$ cat src/rtl/load_store_unit_if.sv
// Pipeline-to-LSU request/response signals plus the LSU's word-wide data
// memory port, bundled so the unit and its environment share one connection.
interface load_store_unit_if;
  // pipeline request
  logic        req_i;
  logic        we_i;
  logic [1:0]  size_i;
  logic        unsigned_i;
  logic [31:0] addr_i;
  logic [31:0] wdata_i;
  // pipeline response
  logic        stall_o;
  logic        done_o;
  logic        misalign_o;
  logic [31:0] rdata_o;
  // data memory port
  logic [31:0] mem_addr_o;
  logic [31:0] mem_data_o;
  logic        mem_read_o;
  logic        mem_write_o;
  logic [31:0] mem_data_i;

  // the load/store unit itself
  modport slave (
    input  req_i, we_i, size_i, unsigned_i, addr_i, wdata_i, mem_data_i,
    output stall_o, done_o, misalign_o, rdata_o,
           mem_addr_o, mem_data_o, mem_read_o, mem_write_o
  );

  // pipeline plus memory model driving the unit
  modport master (
    output req_i, we_i, size_i, unsigned_i, addr_i, wdata_i, mem_data_i,
    input  stall_o, done_o, misalign_o, rdata_o,
           mem_addr_o, mem_data_o, mem_read_o, mem_write_o
  );
endinterface

$ cat src/rtl/load_store_unit.sv
// MEM-stage load/store unit: stalls the pipeline for each access, extracts and
// extends sub-word loads, performs sub-word stores as read-modify-write and
// rejects misaligned or reserved-size requests without touching memory.
module load_store_unit #(
  parameter int LAT = 1
) (
  input  logic             clk_i,
  input  logic             rst_i,
  load_store_unit_if.slave bus
);

  localparam int            CW       = (LAT > 1) ? $clog2(LAT) : 1;
  localparam logic [CW-1:0] CNT_LAST = CW'(LAT - 1);

  typedef enum logic [1:0] {IDLE = 2'd0, READ = 2'd1, WRITE = 2'd2, RESP = 2'd3} state_t;

  state_t        state_q, state_d;
  logic          we_q, we_d;
  logic [1:0]    size_q, size_d;
  logic          uns_q, uns_d;
  logic [31:0]   addr_q, addr_d;
  logic [15:0]   wdata_q, wdata_d;   // only the low half is ever merged
  logic [31:0]   word_q, word_d;     // word to be written in WRITE
  logic [CW-1:0] cnt_q, cnt_d;
  logic          done_q, done_d;
  logic          mis_q, mis_d;
  logic [31:0]   rdata_q, rdata_d;

  logic          req_misalign;
  logic [7:0]    byte_v;
  logic [15:0]   half_v;
  logic [31:0]   load_val;
  logic [31:0]   merged;

  assign req_misalign = (bus.size_i == 2'b11)
                      | ((bus.size_i == 2'b01) & bus.addr_i[0])
                      | ((bus.size_i == 2'b10) & (|bus.addr_i[1:0]));

  // Lane extraction for loads and lane merge for sub-word stores, both from
  // the word currently returned by memory.
  always_comb begin
    byte_v = bus.mem_data_i[{addr_q[1:0], 3'b000} +: 8];
    half_v = bus.mem_data_i[{addr_q[1], 4'b0000} +: 16];
    case (size_q)
      2'b00:   load_val = uns_q ? {24'h0, byte_v} : {{24{byte_v[7]}}, byte_v};
      2'b01:   load_val = uns_q ? {16'h0, half_v} : {{16{half_v[15]}}, half_v};
      default: load_val = bus.mem_data_i;
    endcase
    merged = bus.mem_data_i;
    if (size_q == 2'b00) begin
      merged[{addr_q[1:0], 3'b000} +: 8] = wdata_q[7:0];
    end else if (size_q == 2'b01) begin
      merged[{addr_q[1], 4'b0000} +: 16] = wdata_q;
    end
  end

  // Next-state logic: acceptance, read wait counting, merge, response.
  always_comb begin
    state_d = state_q;
    we_d    = we_q;
    size_d  = size_q;
    uns_d   = uns_q;
    addr_d  = addr_q;
    wdata_d = wdata_q;
    word_d  = word_q;
    cnt_d   = cnt_q;
    rdata_d = '0;
    mis_d   = 1'b0;
    case (state_q)
      IDLE: begin
        if (bus.req_i) begin
          we_d    = bus.we_i;
          size_d  = bus.size_i;
          uns_d   = bus.unsigned_i;
          addr_d  = bus.addr_i;
          wdata_d = bus.wdata_i[15:0];
          word_d  = bus.wdata_i;
          cnt_d   = '0;
          if (req_misalign) begin
            state_d = RESP;
            mis_d   = 1'b1;
          end else if (bus.we_i && (bus.size_i == 2'b10)) begin
            state_d = WRITE;
          end else begin
            state_d = READ;
          end
        end
      end
      READ: begin
        if (cnt_q == CNT_LAST) begin
          if (we_q) begin
            word_d  = merged;
            state_d = WRITE;
          end else begin
            rdata_d = load_val;
            state_d = RESP;
          end
        end else begin
          cnt_d = cnt_q + 1'b1;
        end
      end
      WRITE:   state_d = RESP;
      RESP:    state_d = IDLE;
      default: state_d = IDLE;
    endcase
    done_d = (state_d == RESP);
  end

  // State and latched-field registers; reset abandons any access in flight.
  always_ff @(posedge clk_i) begin
    if (rst_i) begin
      state_q <= IDLE;
      we_q    <= 1'b0;
      size_q  <= 2'b00;
      uns_q   <= 1'b0;
      addr_q  <= '0;
      wdata_q <= '0;
      word_q  <= '0;
      cnt_q   <= '0;
      done_q  <= 1'b0;
      mis_q   <= 1'b0;
      rdata_q <= '0;
    end else begin
      state_q <= state_d;
      we_q    <= we_d;
      size_q  <= size_d;
      uns_q   <= uns_d;
      addr_q  <= addr_d;
      wdata_q <= wdata_d;
      word_q  <= word_d;
      cnt_q   <= cnt_d;
      done_q  <= done_d;
      mis_q   <= mis_d;
      rdata_q <= rdata_d;
    end
  end

  assign bus.stall_o     = ((state_q == IDLE) & bus.req_i) | (state_q == READ) | (state_q == WRITE);
  assign bus.done_o      = done_q;
  assign bus.misalign_o  = mis_q;
  assign bus.rdata_o     = rdata_q;
  assign bus.mem_read_o  = (state_q == READ);
  assign bus.mem_write_o = (state_q == WRITE);
  assign bus.mem_addr_o  = ((state_q == READ) || (state_q == WRITE)) ? {addr_q[31:2], 2'b00} : 32'h0;
  assign bus.mem_data_o  = (state_q == WRITE) ? word_q : 32'h0;

endmodule

$ cat src/flat_wrapper.sv
// flat-port wrapper written by rule: the top's interface ports become plain ports
module load_store_unit_flat 
#(
  parameter int LAT = 1
)
  (clk_i, rst_i, bus_req_i, bus_we_i, bus_size_i, bus_unsigned_i, bus_addr_i, bus_wdata_i, bus_mem_data_i, bus_stall_o, bus_done_o, bus_misalign_o, bus_rdata_o, bus_mem_addr_o, bus_mem_data_o, bus_mem_read_o, bus_mem_write_o);
  load_store_unit_if bus_i ();
  input  logic clk_i;
  input  logic rst_i;
  input wire logic [$bits(bus_i.req_i)-1:0] bus_req_i;
  input wire logic [$bits(bus_i.we_i)-1:0] bus_we_i;
  input wire logic [$bits(bus_i.size_i)-1:0] bus_size_i;
  input wire logic [$bits(bus_i.unsigned_i)-1:0] bus_unsigned_i;
  input wire logic [$bits(bus_i.addr_i)-1:0] bus_addr_i;
  input wire logic [$bits(bus_i.wdata_i)-1:0] bus_wdata_i;
  input wire logic [$bits(bus_i.mem_data_i)-1:0] bus_mem_data_i;
  output wire logic [$bits(bus_i.stall_o)-1:0] bus_stall_o;
  output wire logic [$bits(bus_i.done_o)-1:0] bus_done_o;
  output wire logic [$bits(bus_i.misalign_o)-1:0] bus_misalign_o;
  output wire logic [$bits(bus_i.rdata_o)-1:0] bus_rdata_o;
  output wire logic [$bits(bus_i.mem_addr_o)-1:0] bus_mem_addr_o;
  output wire logic [$bits(bus_i.mem_data_o)-1:0] bus_mem_data_o;
  output wire logic [$bits(bus_i.mem_read_o)-1:0] bus_mem_read_o;
  output wire logic [$bits(bus_i.mem_write_o)-1:0] bus_mem_write_o;
  assign bus_i.req_i = bus_req_i;
  assign bus_i.we_i = bus_we_i;
  assign bus_i.size_i = bus_size_i;
  assign bus_i.unsigned_i = bus_unsigned_i;
  assign bus_i.addr_i = bus_addr_i;
  assign bus_i.wdata_i = bus_wdata_i;
  assign bus_i.mem_data_i = bus_mem_data_i;
  assign bus_stall_o = bus_i.stall_o;
  assign bus_done_o = bus_i.done_o;
  assign bus_misalign_o = bus_i.misalign_o;
  assign bus_rdata_o = bus_i.rdata_o;
  assign bus_mem_addr_o = bus_i.mem_addr_o;
  assign bus_mem_data_o = bus_i.mem_data_o;
  assign bus_mem_read_o = bus_i.mem_read_o;
  assign bus_mem_write_o = bus_i.mem_write_o;
  load_store_unit #(.LAT(LAT)) u_core (.clk_i(clk_i), .rst_i(rst_i), .bus(bus_i));
endmodule
$ cat config.mk
export PLATFORM = asap7
export DESIGN_NAME = load_store_unit_flat
export DESIGN_NICKNAME = d
export VERILOG_FILES = /design/src/rtl/load_store_unit_if.sv /design/src/rtl/load_store_unit.sv /design/src/flat_wrapper.sv
export SDC_FILE = /design/constraint.sdc
export NUM_CORES = 1
export LEC_CHECK = 0
export ABC_AREA = 1
export BUFFER_PORTS_ARGS = -buffer_cell BUFx2_ASAP7_75t_R
export CORE_MARGIN = 3
export CORE_UTILIZATION = 35
export CORNER = TC
export CTS_BUF_LIST = BUFx4_ASAP7_75t_R
export DETAILED_ROUTE_END_ITERATION = 8
export GPL_ROUTABILITY_DRIVEN = 1
export GPL_TIMING_DRIVEN = 0
export PLACE_DENSITY_LB_ADDON = 0.25
export SETUP_SLACK_MARGIN = 2.0
export SYNTH_ARGS = -nofsm -noshare
export SYNTH_HDL_FRONTEND = slang
export SYNTH_SLANG_ARGS = --single-unit
$ cat constraint.sdc
# times in ps, capacitances in fF
create_clock -name clk_i -period 580 [get_ports clk_i]
set_clock_uncertainty 20 [all_clocks]
set_input_delay 116 -clock clk_i [delete_from_list [all_inputs] [get_ports clk_i]]
set_output_delay 116 -clock clk_i [all_outputs]
set_load 1 [all_outputs]
$ cat asap7_excerpts/config.mk
# From asap7/config.mk (excerpt)
# A value set with ?= is a default, which the design's own settings replace.
export DONT_USE_CELLS          = *x1p*_ASAP7* *xp*_ASAP7*
export DONT_USE_CELLS          += SDF* ICG*
export MIN_ROUTING_LAYER       ?= M2
export MIN_CLK_ROUTING_LAYER   ?= M4
export MAX_ROUTING_LAYER       ?= M7
$ cat asap7_excerpts/tech.lef
# From asap7/lef/asap7_tech_1x_201209.lef (excerpt)
LAYER M1
  TYPE ROUTING ;
  DIRECTION VERTICAL ;
  PITCH 0.036 ;
  WIDTH 0.018 ;
END M1
LAYER M2
  TYPE ROUTING ;
  DIRECTION HORIZONTAL ;
  WIDTH 0.018 ;
  PITCH 0.045 0.036 ;
END M2
LAYER M3
  TYPE ROUTING ;
  DIRECTION VERTICAL ;
  PITCH 0.036 ;
  WIDTH 0.018 ;
END M3
LAYER M4
  TYPE ROUTING ;
  DIRECTION HORIZONTAL ;
  PITCH 0.048 ;
  WIDTH 0.024 ;
END M4
LAYER M5
  TYPE ROUTING ;
  DIRECTION VERTICAL ;
  PITCH 0.048 ;
  WIDTH 0.024 ;
END M5
LAYER M6
  TYPE ROUTING ;
  DIRECTION HORIZONTAL ;
  PITCH 0.064 ;
  WIDTH 0.032 ;
END M6
LAYER M7
  TYPE ROUTING ;
  DIRECTION VERTICAL ;
  PITCH 0.064 ;
  WIDTH 0.032 ;
  TYPE ROUTING ;
  DIRECTION VERTICAL ;
END M7
# From asap7/lef/asap7sc7p5t_28_R_1x_220121a.lef (excerpt)
SITE asap7sc7p5t
  CLASS CORE ;
  SIZE 0.054 BY 0.270 ;
END asap7sc7p5t
$ cat asap7_excerpts/setRC.tcl
# From asap7/setRC.tcl (excerpt)
# kohm/um and fF/um, for estimates until the routed wires are extracted.
set_layer_rc -layer M2 -resistance 4.62311E-02 -capacitance 1.84542E-01
set_layer_rc -layer M3 -resistance 3.63251E-02 -capacitance 1.53955E-01
set_layer_rc -layer M4 -resistance 2.03083E-02 -capacitance 1.89434E-01
set_layer_rc -layer M5 -resistance 1.93005E-02 -capacitance 1.71593E-01
set_layer_rc -layer M6 -resistance 1.18619E-02 -capacitance 1.76146E-01
set_layer_rc -layer M7 -resistance 1.25311E-02 -capacitance 1.47030E-01
set_wire_rc -signal -resistance 3.23151E-02 -capacitance 1.73323E-01
set_wire_rc -clock -resistance 5.13971E-02 -capacitance 1.44549E-01
$ cat asap7_excerpts/cells.lib
/* Excerpt of the cell library that the flow read, with its values unchanged. It holds, for a
   selection of cell families, the type with the most total area after synthesis of run 1. It also
   covers part of the worst setup path after synthesis of run 1. Some of that path's arcs have their
   delay table, with only the index points near the path's slews and loads. Further tables are
   examples, with their first few index points only. Units and nominal conditions, the same in each
   file, are given once. Other cells, attributes and tables are omitted. */
/* asap7/lib/NLDM/asap7sc7p5t_AO_RVT_TT_nldm_211120.lib.gz */
library (asap7sc7p5t_AO_RVT_TT_nldm_211120) {
  delay_model : table_lookup;
  capacitive_load_unit (1,ff);
  leakage_power_unit : "1pW";
  time_unit : "1ps";
  voltage_unit : "1V";
  input_threshold_pct_fall : 50;
  input_threshold_pct_rise : 50;
  nom_temperature : 25;
  nom_voltage : 0.7;
  output_threshold_pct_fall : 50;
  output_threshold_pct_rise : 50;
  slew_lower_threshold_pct_fall : 10;
  slew_lower_threshold_pct_rise : 10;
  slew_upper_threshold_pct_fall : 90;
  slew_upper_threshold_pct_rise : 90;
  operating_conditions (PVT_0P7V_25C) {
    process : 1;
    temperature : 25;
    voltage : 0.7;
  }
  cell (AOI21x1_ASAP7_75t_R) {
    area : 0.11664;
    leakage_power () {
      value : 126.959;
    }
    pin (Y) {
      direction : output;
      function : "(!A1 * !B) + (!A2 * !B)";
    }
    pin (A1) {
      direction : input;
      capacitance : 1.11252;
    }
    pin (A2) {
      direction : input;
      capacitance : 0.963289;
    }
    pin (B) {
      direction : input;
      capacitance : 1.13437;
    }
  }
}
/* asap7/lib/NLDM/asap7sc7p5t_INVBUF_RVT_TT_nldm_220122.lib.gz */
library (asap7sc7p5t_INVBUF_RVT_TT_nldm_211120) {
  lu_table_template (delay_template_7x7_x1) {
    variable_1 : input_net_transition;
    variable_2 : total_output_net_capacitance;
  }
  cell (BUFx2_ASAP7_75t_R) {
    area : 0.0729;
    pin (Y) {
      direction : output;
      function : "A";
      timing () {
        related_pin : "A";
        timing_sense : positive_unate;
        timing_type : combinational;
        cell_rise (delay_template_7x7_x1) {
          index_1 ("20, 40");
          index_2 ("5.76, 11.52");
          values ( \
            "31.5351, 43.0399", \
            "37.1229, 48.6769" \
          );
        }
      }
    }
    pin (A) {
      direction : input;
      capacitance : 0.534279;
    }
  }
  cell (BUFx6f_ASAP7_75t_R) {
    area : 0.1458;
    pin (Y) {
      direction : output;
      function : "A";
      timing () {
        related_pin : "A";
        timing_sense : positive_unate;
        timing_type : combinational;
        cell_fall (delay_template_7x7_x1) {
          index_1 ("5, 10, 20, 40");
          index_2 ("11.52, 23.04, 46.08");
          values ( \
            "21.8641, 28.5753, 41.4033", \
            "23.7036, 30.4251, 43.2495", \
            "27.2467, 33.9522, 46.7578", \
            "33.501, 40.2615, 53.0502" \
          );
        }
      }
    }
    pin (A) {
      direction : input;
      capacitance : 1.20287;
    }
  }
  cell (INVx3_ASAP7_75t_R) {
    area : 0.0729;
    pin (Y) {
      direction : output;
      function : "!A";
      timing () {
        related_pin : "A";
        timing_sense : negative_unate;
        timing_type : combinational;
        cell_rise (delay_template_7x7_x1) {
          index_1 ("40, 80");
          index_2 ("5.76, 11.52");
          values ( \
            "23.2044, 32.3012", \
            "31.5099, 44.1466" \
          );
        }
      }
    }
    pin (A) {
      direction : input;
      capacitance : 1.76686;
    }
  }
}
/* asap7/lib/NLDM/asap7sc7p5t_OA_RVT_TT_nldm_211120.lib.gz */
library (asap7sc7p5t_OA_RVT_TT_nldm_211120) {
  cell (OAI21x1_ASAP7_75t_R) {
    area : 0.11664;
    leakage_power () {
      value : 140.085;
    }
    pin (Y) {
      direction : output;
      function : "(!A1 * !A2) + (!B)";
    }
    pin (A1) {
      direction : input;
      capacitance : 1.1124;
    }
    pin (A2) {
      direction : input;
      capacitance : 0.952497;
    }
    pin (B) {
      direction : input;
      capacitance : 1.25069;
    }
  }
}
/* asap7/lib/NLDM/asap7sc7p5t_SEQ_RVT_TT_nldm_220123.lib */
library (asap7sc7p5t_SEQ_RVT_TT_nldm_220123) {
  lu_table_template (delay_template_7x7) {
    variable_1 : input_net_transition;
    variable_2 : total_output_net_capacitance;
  }
  power_lut_template (passive_power_template_7x1) {
    variable_1 : input_transition_time;
  }
  cell (DFFHQNx1_ASAP7_75t_R) {
    area : 0.2916;
    leakage_power () {
      value : 229.737;
    }
    pin (QN) {
      direction : output;
      function : "IQN";
      timing () {
        related_pin : "CLK";
        timing_sense : non_unate;
        timing_type : rising_edge;
        cell_fall (delay_template_7x7) {
          index_1 ("5, 10, 20");
          index_2 ("2.88, 5.76, 11.52");
          values ( \
            "58.9449, 71.3712, 92.0028", \
            "60.6831, 73.1098, 93.7363", \
            "63.9543, 76.3841, 97.0178" \
          );
        }
      }
    }
    pin (CLK) {
      direction : input;
      capacitance : 0.474736;
      internal_power () {
        when : "(!D * !QN)";
        fall_power (passive_power_template_7x1) {
          index_1 ("5, 10, 20");
          values ( \
            "0.573837, 0.570405, 0.564506" \
          );
        }
      }
    }
    pin (D) {
      direction : input;
      capacitance : 0.558822;
    }
    ff (IQN,IQNN) {
      clocked_on : "CLK";
      next_state : "!D";
    }
  }
}
/* asap7/lib/NLDM/asap7sc7p5t_SIMPLE_RVT_TT_nldm_211120.lib.gz */
library (asap7sc7p5t_SIMPLE_RVT_TT_nldm_211120) {
  lu_table_template (delay_template_7x7_x1) {
    variable_1 : input_net_transition;
    variable_2 : total_output_net_capacitance;
  }
  cell (NOR2x1_ASAP7_75t_R) {
    area : 0.08748;
    pin (Y) {
      direction : output;
      function : "(!A * !B)";
      timing () {
        related_pin : "B";
        timing_sense : negative_unate;
        timing_type : combinational;
        cell_fall (delay_template_7x7_x1) {
          index_1 ("20, 40, 80");
          index_2 ("0.72, 1.44, 2.88");
          values ( \
            "11.6821, 14.8341, 19.867", \
            "15.2783, 19.5744, 26.2043", \
            "20.1884, 25.9605, 35.1044" \
          );
        }
      }
    }
    pin (A) {
      direction : input;
      capacitance : 1.00136;
    }
    pin (B) {
      direction : input;
      capacitance : 1.01718;
    }
  }
  cell (NOR2x2_ASAP7_75t_R) {
    area : 0.1458;
    pin (Y) {
      direction : output;
      function : "(!A * !B)";
      timing () {
        related_pin : "A";
        timing_sense : negative_unate;
        timing_type : combinational;
        cell_rise (delay_template_7x7_x1) {
          index_1 ("5, 10, 20");
          index_2 ("1.44, 2.88, 5.76");
          values ( \
            "9.42473, 12.3153, 18.0024", \
            "10.9319, 13.8412, 19.5567", \
            "13.3093, 16.5588, 22.3175" \
          );
        }
      }
      timing () {
        related_pin : "B";
        timing_sense : negative_unate;
        timing_type : combinational;
        cell_fall (delay_template_7x7_x1) {
          index_1 ("10, 20, 40");
          index_2 ("1.44, 2.88, 5.76");
          values ( \
            "9.17407, 11.6296, 16.5004", \
            "11.8038, 14.945, 20.0166", \
            "15.4181, 19.7415, 26.3428" \
          );
        }
      }
    }
    pin (A) {
      direction : input;
      capacitance : 1.93079;
    }
    pin (B) {
      direction : input;
      capacitance : 2.05083;
    }
  }
}
Word level (Yosys, flattened, before mapping)
Cells that the tools add are included.
{ "word_totals": {"ff_bits": 121, "inputBits": 103, "output_inout_bits": 101} }
{ "op_classes": {"addsub": 3, "n_eq_ne": 11, "shifts": 6, "muxes": 23, "bitwise": 10, "n_reduce_logical": 11} }
{ "ops": {"columns": ["op", "count"], "rows": [
  ["$mux 32", 9],
  ["$pmux 32 s2", 2],
  ["$bwmux 32", 2],
  ["$shift 16x7->32 const A", 1],
  ["$shift 8x7->32 const A", 1],
  ["$shiftx 16x7->32", 1],
  ["$shiftx 32x6->16", 1],
  ["$shiftx 32x6->8", 1],
  ["$shiftx 8x7->32", 1],
  ["$neg 5->7", 2],
  ["$eq 2x2->1 const B", 5],
  ["$mux 2", 4],
  ["$pmux 2 s4", 1],
  ["$eq 2x1->1 const B", 3],
  ["$logic_not 2->1", 2],
  ["$mux 1", 4],
  ["$ne 2x2->1 const B", 2],
  ["$or 1x1->1", 4],
  ["$reduce_and 2->1", 2],
  ["$reduce_and 4->1", 1],
  ["$reduce_or 4->1", 1],
  ["$and 1x1->1", 3],
  ["$not 1->1", 3],
  ["$reduce_or 3->1", 1],
  ["7 further kinds", 7]
]} }

Logic depth before layout (Yosys ltp)
Gate-level depths: netlist of run 1.
{ "logic_depth": {"word_depth": 8, "ltp_mapped": 9, "ltp_nobuf": 7} }

Least setup slack after synthesis of run 1
OpenSTA, ideal clock, no wires.
{ "synth_path": {"path_type": "register to output", "startpoint": "reg u_core.state_q[1]", "endpoint": "out bus_mem_addr_o[10]", "t_arrival_ps": 218.2, "required_time_ps": 444.0, "path_slack_ps": 225.8, "path_stages_with_launch": 7, "path_buffers": 2, "cell_sequence": "DFFHQNx1 -> INVx3 -> NOR2x2 -> BUFx6f -> NOR2x2 -> BUFx2 -> NOR2x1"} }
{ "synth_between": {"elab_chain_cells": 3, "elab_cells_between_ends": 4, "cone_classes": "eq/ne (2); mux (1); reduce/logical (1)"} }
{ "synth_rtl": {"columns": ["item", "line", "source"], "rows": [
  ["from (decl)", "load_store_unit.sv:17", "state_t state_q, state_d;"],
  ["from (signal assigned)", "load_store_unit.sv:124", "state_q <= state_d;"],
  ["$eq 2x1->1 / $eq 2x2->1 (equally long branches)", "load_store_unit.sv:144", "assign bus.mem_addr_o = ((state_q == READ) || (state_q == WRITE)) ? {addr_q[31:2], 2'b00} : 32'h0;"],
  ["$logic_or 1x1->1 (*)", "load_store_unit.sv:144", null],
  ["$mux 32 (*)", "load_store_unit.sv:144", null],
  ["to (decl)", "flat_wrapper.sv:21", "output wire logic [$bits(bus_i.mem_addr_o)-1:0] bus_mem_addr_o;"]
]} }
Every way passes the cells marked *; elsewhere a longest branch is shown, timed or not.

Final worst setup path of run 1
Same ends and word-level chain as after synthesis.

Use of the excerpt's cells after synthesis of run 1
{ "synth_cells_by_type": {"columns": ["lib_cell", "count", "area_um2"], "rows": [
  ["DFFHQNx1", 120, 34.992],
  ["AOI21x1", 129, 15.047],
  ["OAI21x1", 113, 13.180],
  ["NOR2x1", 88, 7.698],
  ["BUFx2", 41, 2.989],
  ["BUFx6f", 10, 1.458],
  ["NOR2x2", 3, 0.437],
  ["INVx3", 4, 0.292],
  ["other types (20)", 440, 39.337],
  ["total", 948, 115.430]
]} }

Slew, load and delay along the worst setup path after synthesis of run 1
OpenSTA, ideal clock, no wires.
{ "synth_launch": {"path_type": "register to output", "launch_clock_arrival_ps": 0.0} }
{ "synth_arcs": {"columns": ["lib_cell", "arc", "edges", "input_transition_ps", "fanout", "load_fF", "cell_delay_ps"], "rows": [
  ["DFFHQNx1", "CLK -> QN", "rise -> fall", 0.0, 4, 5.18, 67.1],
  ["INVx3", "A -> Y", "fall -> rise", 49.5, 8, 6.06, 25.7],
  ["NOR2x2", "B -> Y", "rise -> fall", 29.8, 2, 3.24, 18.0],
  ["BUFx6f", "A -> Y", "fall -> fall", 18.8, 10, 12.00, 27.1],
  ["NOR2x2", "A -> Y", "fall -> rise", 18.4, 5, 4.52, 19.4],
  ["BUFx2", "A -> Y", "rise -> rise", 28.5, 10, 10.17, 42.7],
  ["NOR2x1", "B -> Y", "rise -> fall", 48.1, 1, 1.00, 18.1]
]} }
{ "synth_path_end": {"t_arrival_ps": 218.2, "required_time_ps": 444.0, "path_slack_ps": 225.8} }

==> flow_summary.ini, run 1 <==
[power]
cellLeakagePower_nw = 116
worst_vdd_ir_mv = 2.12
total_power_uw = 952
power-per-cell-area_nw_per_um2 = 6970

[global_route]
globalRouteOverflowTotal = 0
grtUsageTotal = 0.0754
grt_pass1_wl_um = 5350
first_global_vias = 8800
pin_count_of_the_biggest_net_entering_global_routing = 17

[synth]
syn-instance-count = 948
netlist_area_sq_um = 115
dominantRegCellSynth = DFFHQNx1
ys_warn_count = 1
ys_async_sr_fraction = 0
netlist.area_leader.share = 0.303
syn-mean-instance-area_sq_um = 0.122
synth_seq_area_share = 0.303
yosysTopAreaCell = DFFHQNx1
synth_cell_types = 28
post_synth_main_area_contributors = DFFHQNx1 (30%), AOI21x1 (13%), OAI21x1 (11%), NAND2x1 (6.7%), NOR2x1 (6.7%)
synth_seq_cells = 120

[floorplan]
die_h_um = 24.2
design.core.area_sq_um = 322
ios = 204
initial_utilization = 0.358
rows = 66
floorplan.die.width_um = 24.2
die-area_sq_um = 584

[route]
first_pass_drt_iterations = 4
drt-total-wl_um = 3670
route.antenna.remaining_nets = 0
drt_drc_violations_left = 0
drt_via_density = 6.86
vias = 8990
detailedRoute.firstIterationViolations = 169
wl_per_cell_um = 2.80

[cts]
clock_path_buffers = 2
root_driver = BUFx4
tritoncts = done
cts_sinks = 120
count_of_instances_resized_after_the_clock_tree_is_built = 0
postCtsSetupRepairBufs = 0
worstSkewPairLatency_ps = 76
ctsHtreeMaxLevel = 4
cts-buffers-inserted = 17
cts_hold_buf = 0
clkTransAtPathRegs_ps = 24

[sta]
report.final.hold_viol_count = 0
final_min_period_over_clock_period = 0.842
finalSetupViolations = 0
clock.fmax_ghz = 2.05
slew_viol_final = 0
timing.slew.headroom = 0.708
rsz_0062_raised_after_global_routing = false
final_critical_period_ps = 489
worst_slew_pin_tran_ps = 93.5
finalSetupTns_ps = 0
final_critical_path_setup_slack_ps = 91.4

[critical_path]
worst_ep_required_time_ps = 444
crit_path_start = u_core.state_q[1]
cp_max_delay_cell = DFFHQNx1
regToRegStartpoint = u_core.state_q[1]
worst_r2r_path_depth = 7
timing.critical_path.buf_inv = 4
number_of_gates_on_the_worst_path_with_buffers_counted = 7
minimum_setup_slack_among_reg_to_reg_paths_ps = 262
cell_chain_critical_path = INVx3 > NOR2x2 > BUFx6f > NOR2x2 > BUFx2 > NOR2x1 > BUFx2
worst_r2r_endpoint = u_core.word_q[15]
critical_path.max_stage_delay_ps = 76
critPathCapture = bus_mem_addr_o[10]
critical_path.top_delay_family = buffers and inverters
crit_type = flop to output pin
crit_path_max_fanout = 10
cp.arrival_ps = 353
worstSetupStartpointType = flop
endpoint_kind = output pin

[placed_design]
gp_congestion = 0.595
dp.final_hpwl_um = 3060
detailedPlace.worstSlack_ps = 176
place.port_buffers = 198

[cells_and_area]
fin_nets = 1269
final_cell_mix = BUFx2 (239), AOI21x1 (129), DFFHQNx1 (120)
fillCellCount = 1803
drive_above_1_share = 0.372
multiInputGateArea_sq_um = 67.7
mostFrequentLayoutCell = BUFx2
ff_latch_area_sq_um = 35.0
area_growth_pct = 18.3
num_antenna_cells = 0

[status]
status = finished, final reports clean

[flow_run]
maxCapViolCount = 0

[hold_path]
timing.hold.worst.class = primary input to flop
sequential cells by signal, summed over array words and instances (netlist names):
name / count
u_core.addr_q: 32
u_core.uns_q: 1
u_core.wdata_q: 16
u_core.we_q: 1
u_core.state_q: 2
u_core.bus.rdata_o: 32
u_core.size_q: 2
u_core.word_q: 32
u_core.bus.misalign_o: 1
u_core.bus.done_o: 1
power by group:
group          total (mW)  leakage (nW)  internal (mW)  switching, mW
logic               0.459          85.5          0.173          0.287
registers           0.331          26.9          0.308         0.0234
clock network       0.162          3.15         0.0615          0.101
total               0.952           116          0.542          0.411
layout make-up:
| type | count | area share |
|---|---|---|
| Clock buffer | 17 | 0.0127 |
| Tie cell | 2 | 0.000641 |
| Multi-Input combinational cell | 639 | 0.496 |
| Buffer | 83 | 0.0580 |
| Tap cell | 132 | 0.0282 |
| Inverter | 105 | 0.0349 |
| Timing Repair Buffer | 198 | 0.106 |
| Clock inverter | 15 | 0.00790 |
| Sequential cell | 120 | 0.256 |
synthesized netlist by cell type, types with 8 or more instances:
cell type  count
NAND2x1       89
OA211x2       31
AND2x2        17
AOI22x1       16
AOI21x1      129
NOR2x1        88
BUFx6f        10
AND3x1        34
BUFx2         41
OR2x2          8
OAI21x1      113
DFFHQNx1     120
NAND3x1        8
AO22x1        14
INVx1         97
BUFx3         24
OA21x2        53
AO21x1        23
worst reg2reg max path, stage by stage (launching register included):
cell and delay, ps:
DFFHQNx1 78, INVx3 29, NOR2x2 22, NAND2x2 27
NAND2x2 34, BUFx2 49, OAI21x1 29, AOI21x1 16
per-layer routing:
| layer | share of wire | track usage | wire, um | vias up |
|---|---|---|---|---|
| M7 | 0 | 0 | 0 | - |
| M3 | 0.43 | 0.135 | 1570 | 507 |
| M6 | 0 | 0 | 0 | 0 |
| M4 | 0.12 | 0.0458 | 454 | 127 |
| M2 | 0.38 | 0.152 | 1380 | 4766 |
| M1 | - | - | - | 3590 |
| M5 | 0.074 | 0.0391 | 271 | 0 |
how the worst min path moves through the flow:
stage                                  from  cells past startpoint                 to
final                       bus_wdata_i[30]                      3  u_core.word_q[30]
after global routing        bus_wdata_i[30]                      3  u_core.word_q[30]
after CTS                   bus_wdata_i[28]                      3  u_core.word_q[28]
after detailed placement  u_core.word_q[23]                      3  u_core.word_q[23]
after global placement    u_core.word_q[30]                      3  u_core.word_q[30]
after floorplan           u_core.word_q[22]                      3  u_core.word_q[22]
stage by stage:
stage / utilization / cells / instance area (sq um) / hold WS [ps]
2_1_floorplan: - / 949 / 115 / 45.0
3_3_place_gp: 0.415 / 1279 / 134 / 46.7
3_5_place_dp: 0.415 / 1279 / 134 / 47.2
4_1_cts: 0.424 / 1311 / 137 / 34.8
5_1_grt: 0.424 / 1311 / 137 / 31.8
6_report: 0.424 / 1311 / 137 / 39.8
cells by family (layout without fill, tap and decap cells):
kind of cell           count (synthesis)  in the layout  share of synthesized area
buffers and inverters                188            418                      0.110
flip-flops                           120            120                      0.303
AO/OA/AOI/OAI                        379            379                      0.376
other                                  1              2                   0.000379
AND/OR/NAND/NOR                      260            260                      0.210
No activity file was read; power rests on OpenSTA's default activity.
==> run 2, diff against run 1 <==
ABC_AREA = 0   (was 1)
clock period = 410 ps   (was 580 ps; I/O delays follow)
==> run 2 against run 1 <==
Against the previous run: register-to-register slack got worse by 170 ps; global-route usage barely moved; sequential power grew 29%; hold slack got worse by 26 ps; final cell count decreased by 15%; final area shrank 17%; via count down 11%; non-clock buffer count decreased by 13; sequential share of layout area is 5.1 points higher; first-iteration DRC count up 26%; setup slack worse by 81 ps; critical endpoint is now bus_stall_o; largest cell class unchanged; largest power group is now sequential cells.
==> flow_summary.ini, run 2 <==
[synth]
dominantRegCellSynth = DFFHQNx1
yosysTopAreaCell = DFFHQNx1
netlist.area_leader.share = 0.379
synth_commonest_cells = DFFHQNx1 (120), AO21x1 (112), INVx1 (88)
netlist_area_sq_um = 92.4
synth_seq_area_share = 0.379
yosysMostFrequentCell = DFFHQNx1
post_synth_main_area_contributors = DFFHQNx1 (38%), AO21x1 (11%), OA211x2 (6.9%), NOR2x1 (5.0%), AND2x2 (4.4%)
syn-instance-count = 764
syn-mean-instance-area_sq_um = 0.121
ys_async_sr_fraction = 0
synth_cell_types = 30
synth_seq_cells = 120
ys_warn_count = 1

[critical_path]
crit_type = flop to output pin
worstSetupStartpointType = flop
cp.arrival_ps = 298
timing.critical_path.buf_inv = 5
regToRegStartpoint = u_core.state_q[0]
critical_path.top_delay_family = buffers and inverters
cp_max_delay_cell = DFFHQNx1
worst_r2r_path_depth = 8
minimum_setup_slack_among_reg_to_reg_paths_ps = 90
worst_ep_required_time_ps = 308
crit_path_start = u_core.state_q[0]
worst_r2r_endpoint = u_core.bus.rdata_o[18]
crit_path_max_fanout = 16
critical_path.max_stage_delay_ps = 56
cell_chain_critical_path = BUFx6f > INVx3 > NAND2x2 > BUFx3 > INVx2 > OR2x2 > BUFx2
endpoint_kind = output pin

[hold_path]
timing.hold.worst.class = primary input to flop
min_path_cells = 2
worst_hold_startpoint = bus_addr_i[11]
hold_end = u_core.addr_q[11]

[cells_and_area]
drive_above_1_share = 0.460
design_area_sq_um = 114
fin_nets = 1088
area_growth_pct = 23.2
num_antenna_cells = 0
finish.cell_count_without_fillers = 1116
final_cell_mix = BUFx2 (253), DFFHQNx1 (120), AO21x1 (112)
mostFrequentLayoutCell = BUFx2

[placed_design]
place.port_buffers = 201
post-place-cells = 1084
placed_area_sq_um = 111
gp_congestion = 0.571
dp.final_hpwl_um = 2640

[power]
power-per-cell-area_nw_per_um2 = 8910
p_switching_uw = 354
power.share.clock = 0.246
netSwitchingFraction = 0.349
seq_power_share = 0.420
total_power_mw = 1.01
combPwrFrac = 0.334
cellLeakagePower_nw = 101
worst_vdd_ir_mv = 2.92
internal_power_uw = 660

[cts]
clkTransAtPathRegs_ps = 24
tritoncts = done
clock_path_buffers = 2
cts_sinks = 120
worstSkewPairLatency_ps = 76
root_driver = BUFx4
cts-buffers-inserted = 17
ctsHtreeMaxLevel = 4

[status]
status = finished, final reports clean

[sta]
final_min_period_over_clock_period = 0.975
worst_slew_pin_tran_ps = 68.0
holdWs_ps = 13.9
timing.slew.headroom = 0.787
rsz_0062_raised_after_global_routing = true
final_critical_period_ps = 400
finalSetupViolations = 0
slew_viol_final = 0
clock.fmax_ghz = 2.50
report.final.hold_viol_count = 0

[route]
vias = 8017
first_pass_drt_iterations = 4
detailedRoute.firstIterationViolations = 213
drt_via_density = 7.18
wl_per_cell_um = 2.88
route.antenna.remaining_nets = 0
drt_drc_violations_left = 0
drt-total-wl_um = 3220

[floorplan]
initial_utilization = 0.358
ios = 204
floorplan.die.width_um = 22.2
die_h_um = 22.2
die-area_sq_um = 495
rows = 59
design.core.area_sq_um = 258

[global_route]
pin_count_of_the_biggest_net_entering_global_routing = 17
first_global_vias = 7306
grt_pass1_wl_um = 4550
grtUsageTotal = 0.0749
globalRouteOverflowTotal = 0

[flow_run]
maxCapViolCount = 0
-- run 2: cell count changes after synthesis, moves of 15 or more --
cell	change
AOI21x1	-128
OAI21x1	-113
AO21x1	+89
NAND2x1	-44
NOR2x1	-35
AO32x1	+32
AND2x2	+29
OA211x2	+24
OA21x2	-20
AO221x1	+19
AOI22x1	-16
BUFx3	-15
-- run 2: what timing repair did --
| item | in CTS | in global routing |
|---|---|---|
| setup buffers | 1 | 0 |
| hold buffers | 0 | 0 |
| resized for setup | 6 | 1 |
| pin swaps | 1 | 0 |
| setup endpoints to repair | 30 | 31 |
-- run 2: logic make-up (layout without fill, tap and decap cells) --
logic type	count (synthesis)	count (layout)	share of synthesized area
AOI/OAI and AO/OA	272	272	0.317
buffers and inverters	160	393	0.102
DFF	120	120	0.379
other	1	2	0.000473
and+or+nand+nor	211	211	0.202
-- run 2: worst max-delay path by stage --
stage                                     to  depth (start not counted)
after floorplan           bus_mem_addr_o[10]                          7
after global placement     bus_mem_addr_o[6]                          8
after detailed placement   bus_mem_addr_o[6]                          8
after CTS                 bus_mem_addr_o[14]                          7
after global routing      bus_mem_addr_o[15]                          7
final                            bus_stall_o                          7
-- run 2: area by class of cell --
type                    instances  area [sq um]
clock inverters                14          1.24
multi-input cells             483          48.0
inverters                      93          4.17
clock buffers                  18          1.84
well taps                     118          3.44
plain buffers                  66          5.28
fillers                      1439           144
flip-flops and latches        120          35.0
tie cells                       2        0.0875
repair buffers                202          14.7
-- run 2: power groups by stage --
stage	clock (mW)	sequential (mW)	combinational (mW)
6_report	0.249	0.426	0.338
2_1_floorplan	0	0.438	0.254
5_1_grt	0.262	0.428	0.356
3_5_place_dp	0	0.441	0.336
4_1_cts	0.251	0.426	0.339
3_3_place_gp	0	0.441	0.335
-- run 2: per-layer routing --
layer / track usage / vias up / wire length, um
M4: 0.0573 / 120 / 552
M1: - / 3104 / -
M5: 0.0311 / 0 / 207
M6: 0 / 0 / 0
M2: 0.157 / 4159 / 1190
M3: 0.126 / 634 / 1270
M7: 0 / - / 0
-- run 2: per-stage QoR --
step	setup slack [ps]	util	TNS, ps
2_1_floorplan	83.7	-	0
3_3_place_gp	26.2	0.428	0
3_5_place_dp	26.0	0.428	0
4_1_cts	4.11	0.441	0
5_1_grt	-3.47	0.441	-47.8
6_report	10.4	0.441	0
==> run 3, diff against run 2 <==
--- a/config.mk
+++ b/config.mk
@@ -10,3 +10,3 @@
 export CORE_MARGIN = 3
-export CORE_UTILIZATION = 35
+export CORE_UTILIZATION = 45
 export CORNER = TC
==> constraint.sdc (replaced) <==
# times in ps, capacitances in fF
create_clock -name clk_i -period 410 [get_ports clk_i]
set_clock_uncertainty 20 [all_clocks]
set_input_delay 123 -clock clk_i [delete_from_list [all_inputs] [get_ports clk_i]]
set_output_delay 123 -clock clk_i [all_outputs]
set_load 1 [all_outputs]
==> run 3 against run 2 <==
Against the previous run: register-to-register slack is essentially flat; critical path type unchanged; sequential power is essentially flat; largest power group unchanged; critical path depth grew 1; via count shrank 1.7%; the run now ends with setup timing unresolved; utilization grew 13 points; final area grew 1.3%; first-iteration DRC count shrank 6.6%; routed wire length shrank 8.7%.
==> flow_summary.ini, run 3 (same netlist as run 2, synthesis figures left out) <==
[status]
status = complete, but fails checks
failed_checks = setup timing

[route]
first_pass_drt_iterations = 4
vias = 7878
detailroute.wirelength.m3_um = 1200
route.antenna.remaining_nets = 0
drt_via_density = 7.10
drt_drc_violations_left = 0
routedLengthm2_um = 966
route.m4.wl_um = 543
wl_per_cell_um = 2.65
detailedRoute.firstIterationViolations = 199
drt-total-wl_um = 2940

[global_route]
globalRouteOverflowTotal = 0
first_global_vias = 7248
pin_count_of_the_biggest_net_entering_global_routing = 17
grt_pass1_wl_um = 4230
grtUsageTotal = 0.0832

[placed_design]
placed_area_sq_um = 110
post-place-cells = 1070
gp_congestion = 0.576
dp.final_hpwl_um = 2430
place.port_buffers = 201

[floorplan]
floorplan.die.width_um = 20.3
initial_utilization = 0.462
ios = 204
design.core.area_sq_um = 200
die-area_sq_um = 413
die_h_um = 20.3
rows = 52

[cts]
cts_hold_buf = 0
ctsHtreeMaxLevel = 4
root_driver = BUFx4
cts-buffers-inserted = 17
cts_sinks = 120
clkTransAtPathRegs_ps = 20
worstSkewPairLatency_ps = 74
clock_path_buffers = 2
tritoncts = done

[cells_and_area]
fin_nets = 1098
fin_util = 0.576
fillCellCount = 1181
mostFrequentLayoutCell = BUFx2
final_cell_mix = BUFx2 (220), DFFHQNx1 (120), AO21x1 (112)
area_growth_pct = 24.7
drive_above_1_share = 0.465
finish.cell_count_without_fillers = 1110
design_area_sq_um = 115
num_antenna_cells = 0

[critical_path]
worst_ep_required_time_ps = 267
cp.arrival_ps = 272
worstSetupStartpointType = flop
critical_path.max_stage_delay_ps = 55
crit_path_max_fanout = 6
cell_chain_critical_path = BUFx6f > INVx6 > NAND2x2 > BUFx6f > AND2x4 > BUFx6f > NOR2x1 > BUFx3
cp_common_cell = BUFx6f
cp_max_delay_cell = DFFHQNx1
critical_path.top_delay_family = buffers and inverters
crit_type = flop to output pin
timing.critical_path.buf_inv = 5
endpoint_kind = output pin

[sta]
finalSetupTns_ps = -98.7
clock.fmax_ghz = 2.41
finalSetupViolations = 44
final_critical_period_ps = 415
holdWs_ps = 43.7
slew_viol_final = 0
final_min_period_over_clock_period = 1.01
final_critical_path_setup_slack_ps = -5.07
worst_slew_pin_tran_ps = 70.9
report.final.hold_viol_count = 0
timing.slew.headroom = 0.778
rsz_0062_raised_after_global_routing = true

[power]
power-per-cell-area_nw_per_um2 = 8670
worst_vdd_ir_mv = 2.43
cellLeakagePower_nw = 106

[flow_run]
maxCapViolCount = 0

[hold_path]
timing.hold.worst.class = flop to flop
==> run 3: power breakdown <==
| group | switching [mW] | internal [mW] | total, mW |
|---|---|---|---|
| Combinational | 0.179 | 0.178 | 0.357 |
| Sequential | 0.0227 | 0.404 | 0.427 |
| Clock | 0.128 | 0.0874 | 0.215 |
| Total | 0.330 | 0.670 | 1.00 |
==> run 3: worst register-to-register path, stage delays in order, from the launching register on <==
cell      delay (ps)
DFFHQNx1          54
BUFx6f            23
BUFx3             21
BUFx4f            26
AND2x2            29
NAND2x1           19
BUFx3             34
BUFx3             39
NAND2x1           12
OA211x2           35
==> run 3: metal layers <==
layer | vias to the layer above | track usage
M1 | 3122 | -
M2 | 4008 | 0.167
M3 | 615 | 0.143
M4 | 125 | 0.0625
M5 | 4 | 0.0407
M6 | 4 | 0
M7 | - | 0
==> run 3: final timing paths <==
path / startpoint / endpoint / slack, ps / cells past startpoint
worst min register to register: u_core.word_q[10] / u_core.word_q[10] / 44 / 2
worst max register to register: u_core.state_q[0] / u_core.addr_q[25] / 90 / 9
worst min-delay path: u_core.word_q[10] / u_core.word_q[10] / 44 / 2
worst max-delay path: u_core.state_q[0] / bus_mem_addr_o[31] / -5 / 8
==> run 3: timing repair <==
action                                  CTS  global route
endpoints found under the setup margin   61            61
pin swaps                                 3             0
endpoints found under the hold margin     0             0
gates cloned                              3             0
resized for setup                        68             2
setup buffers                             7             1
==> run 3: metrics by stage <==
| stage | power (mW) | setup slack, ps |
|---|---|---|
| after floorplan | 0.692 | 42.7 |
| after global placement | 0.772 | -10.2 |
| after detailed placement | 0.773 | -10.2 |
| after CTS | 1.00 | -8.06 |
| after global routing | 1.03 | -16.6 |
| final | 1.00 | -5.07 |
==> run 3: cell type report <==
| type | count | area (sq um) | area share |
|---|---|---|---|
| plain buffers | 67 | 5.90 | 0.0512 |
| clock buffers | 18 | 1.84 | 0.0159 |
| clock inverters | 12 | 0.802 | 0.00696 |
| inverters | 93 | 4.23 | 0.0367 |
| multi-input cells | 483 | 48.1 | 0.418 |
| flip-flops and latches | 120 | 35.0 | 0.304 |
| well taps | 104 | 3.03 | 0.0263 |
| tie cells | 2 | 0.0875 | 0.000759 |
| repair buffers | 211 | 16.2 | 0.141 |
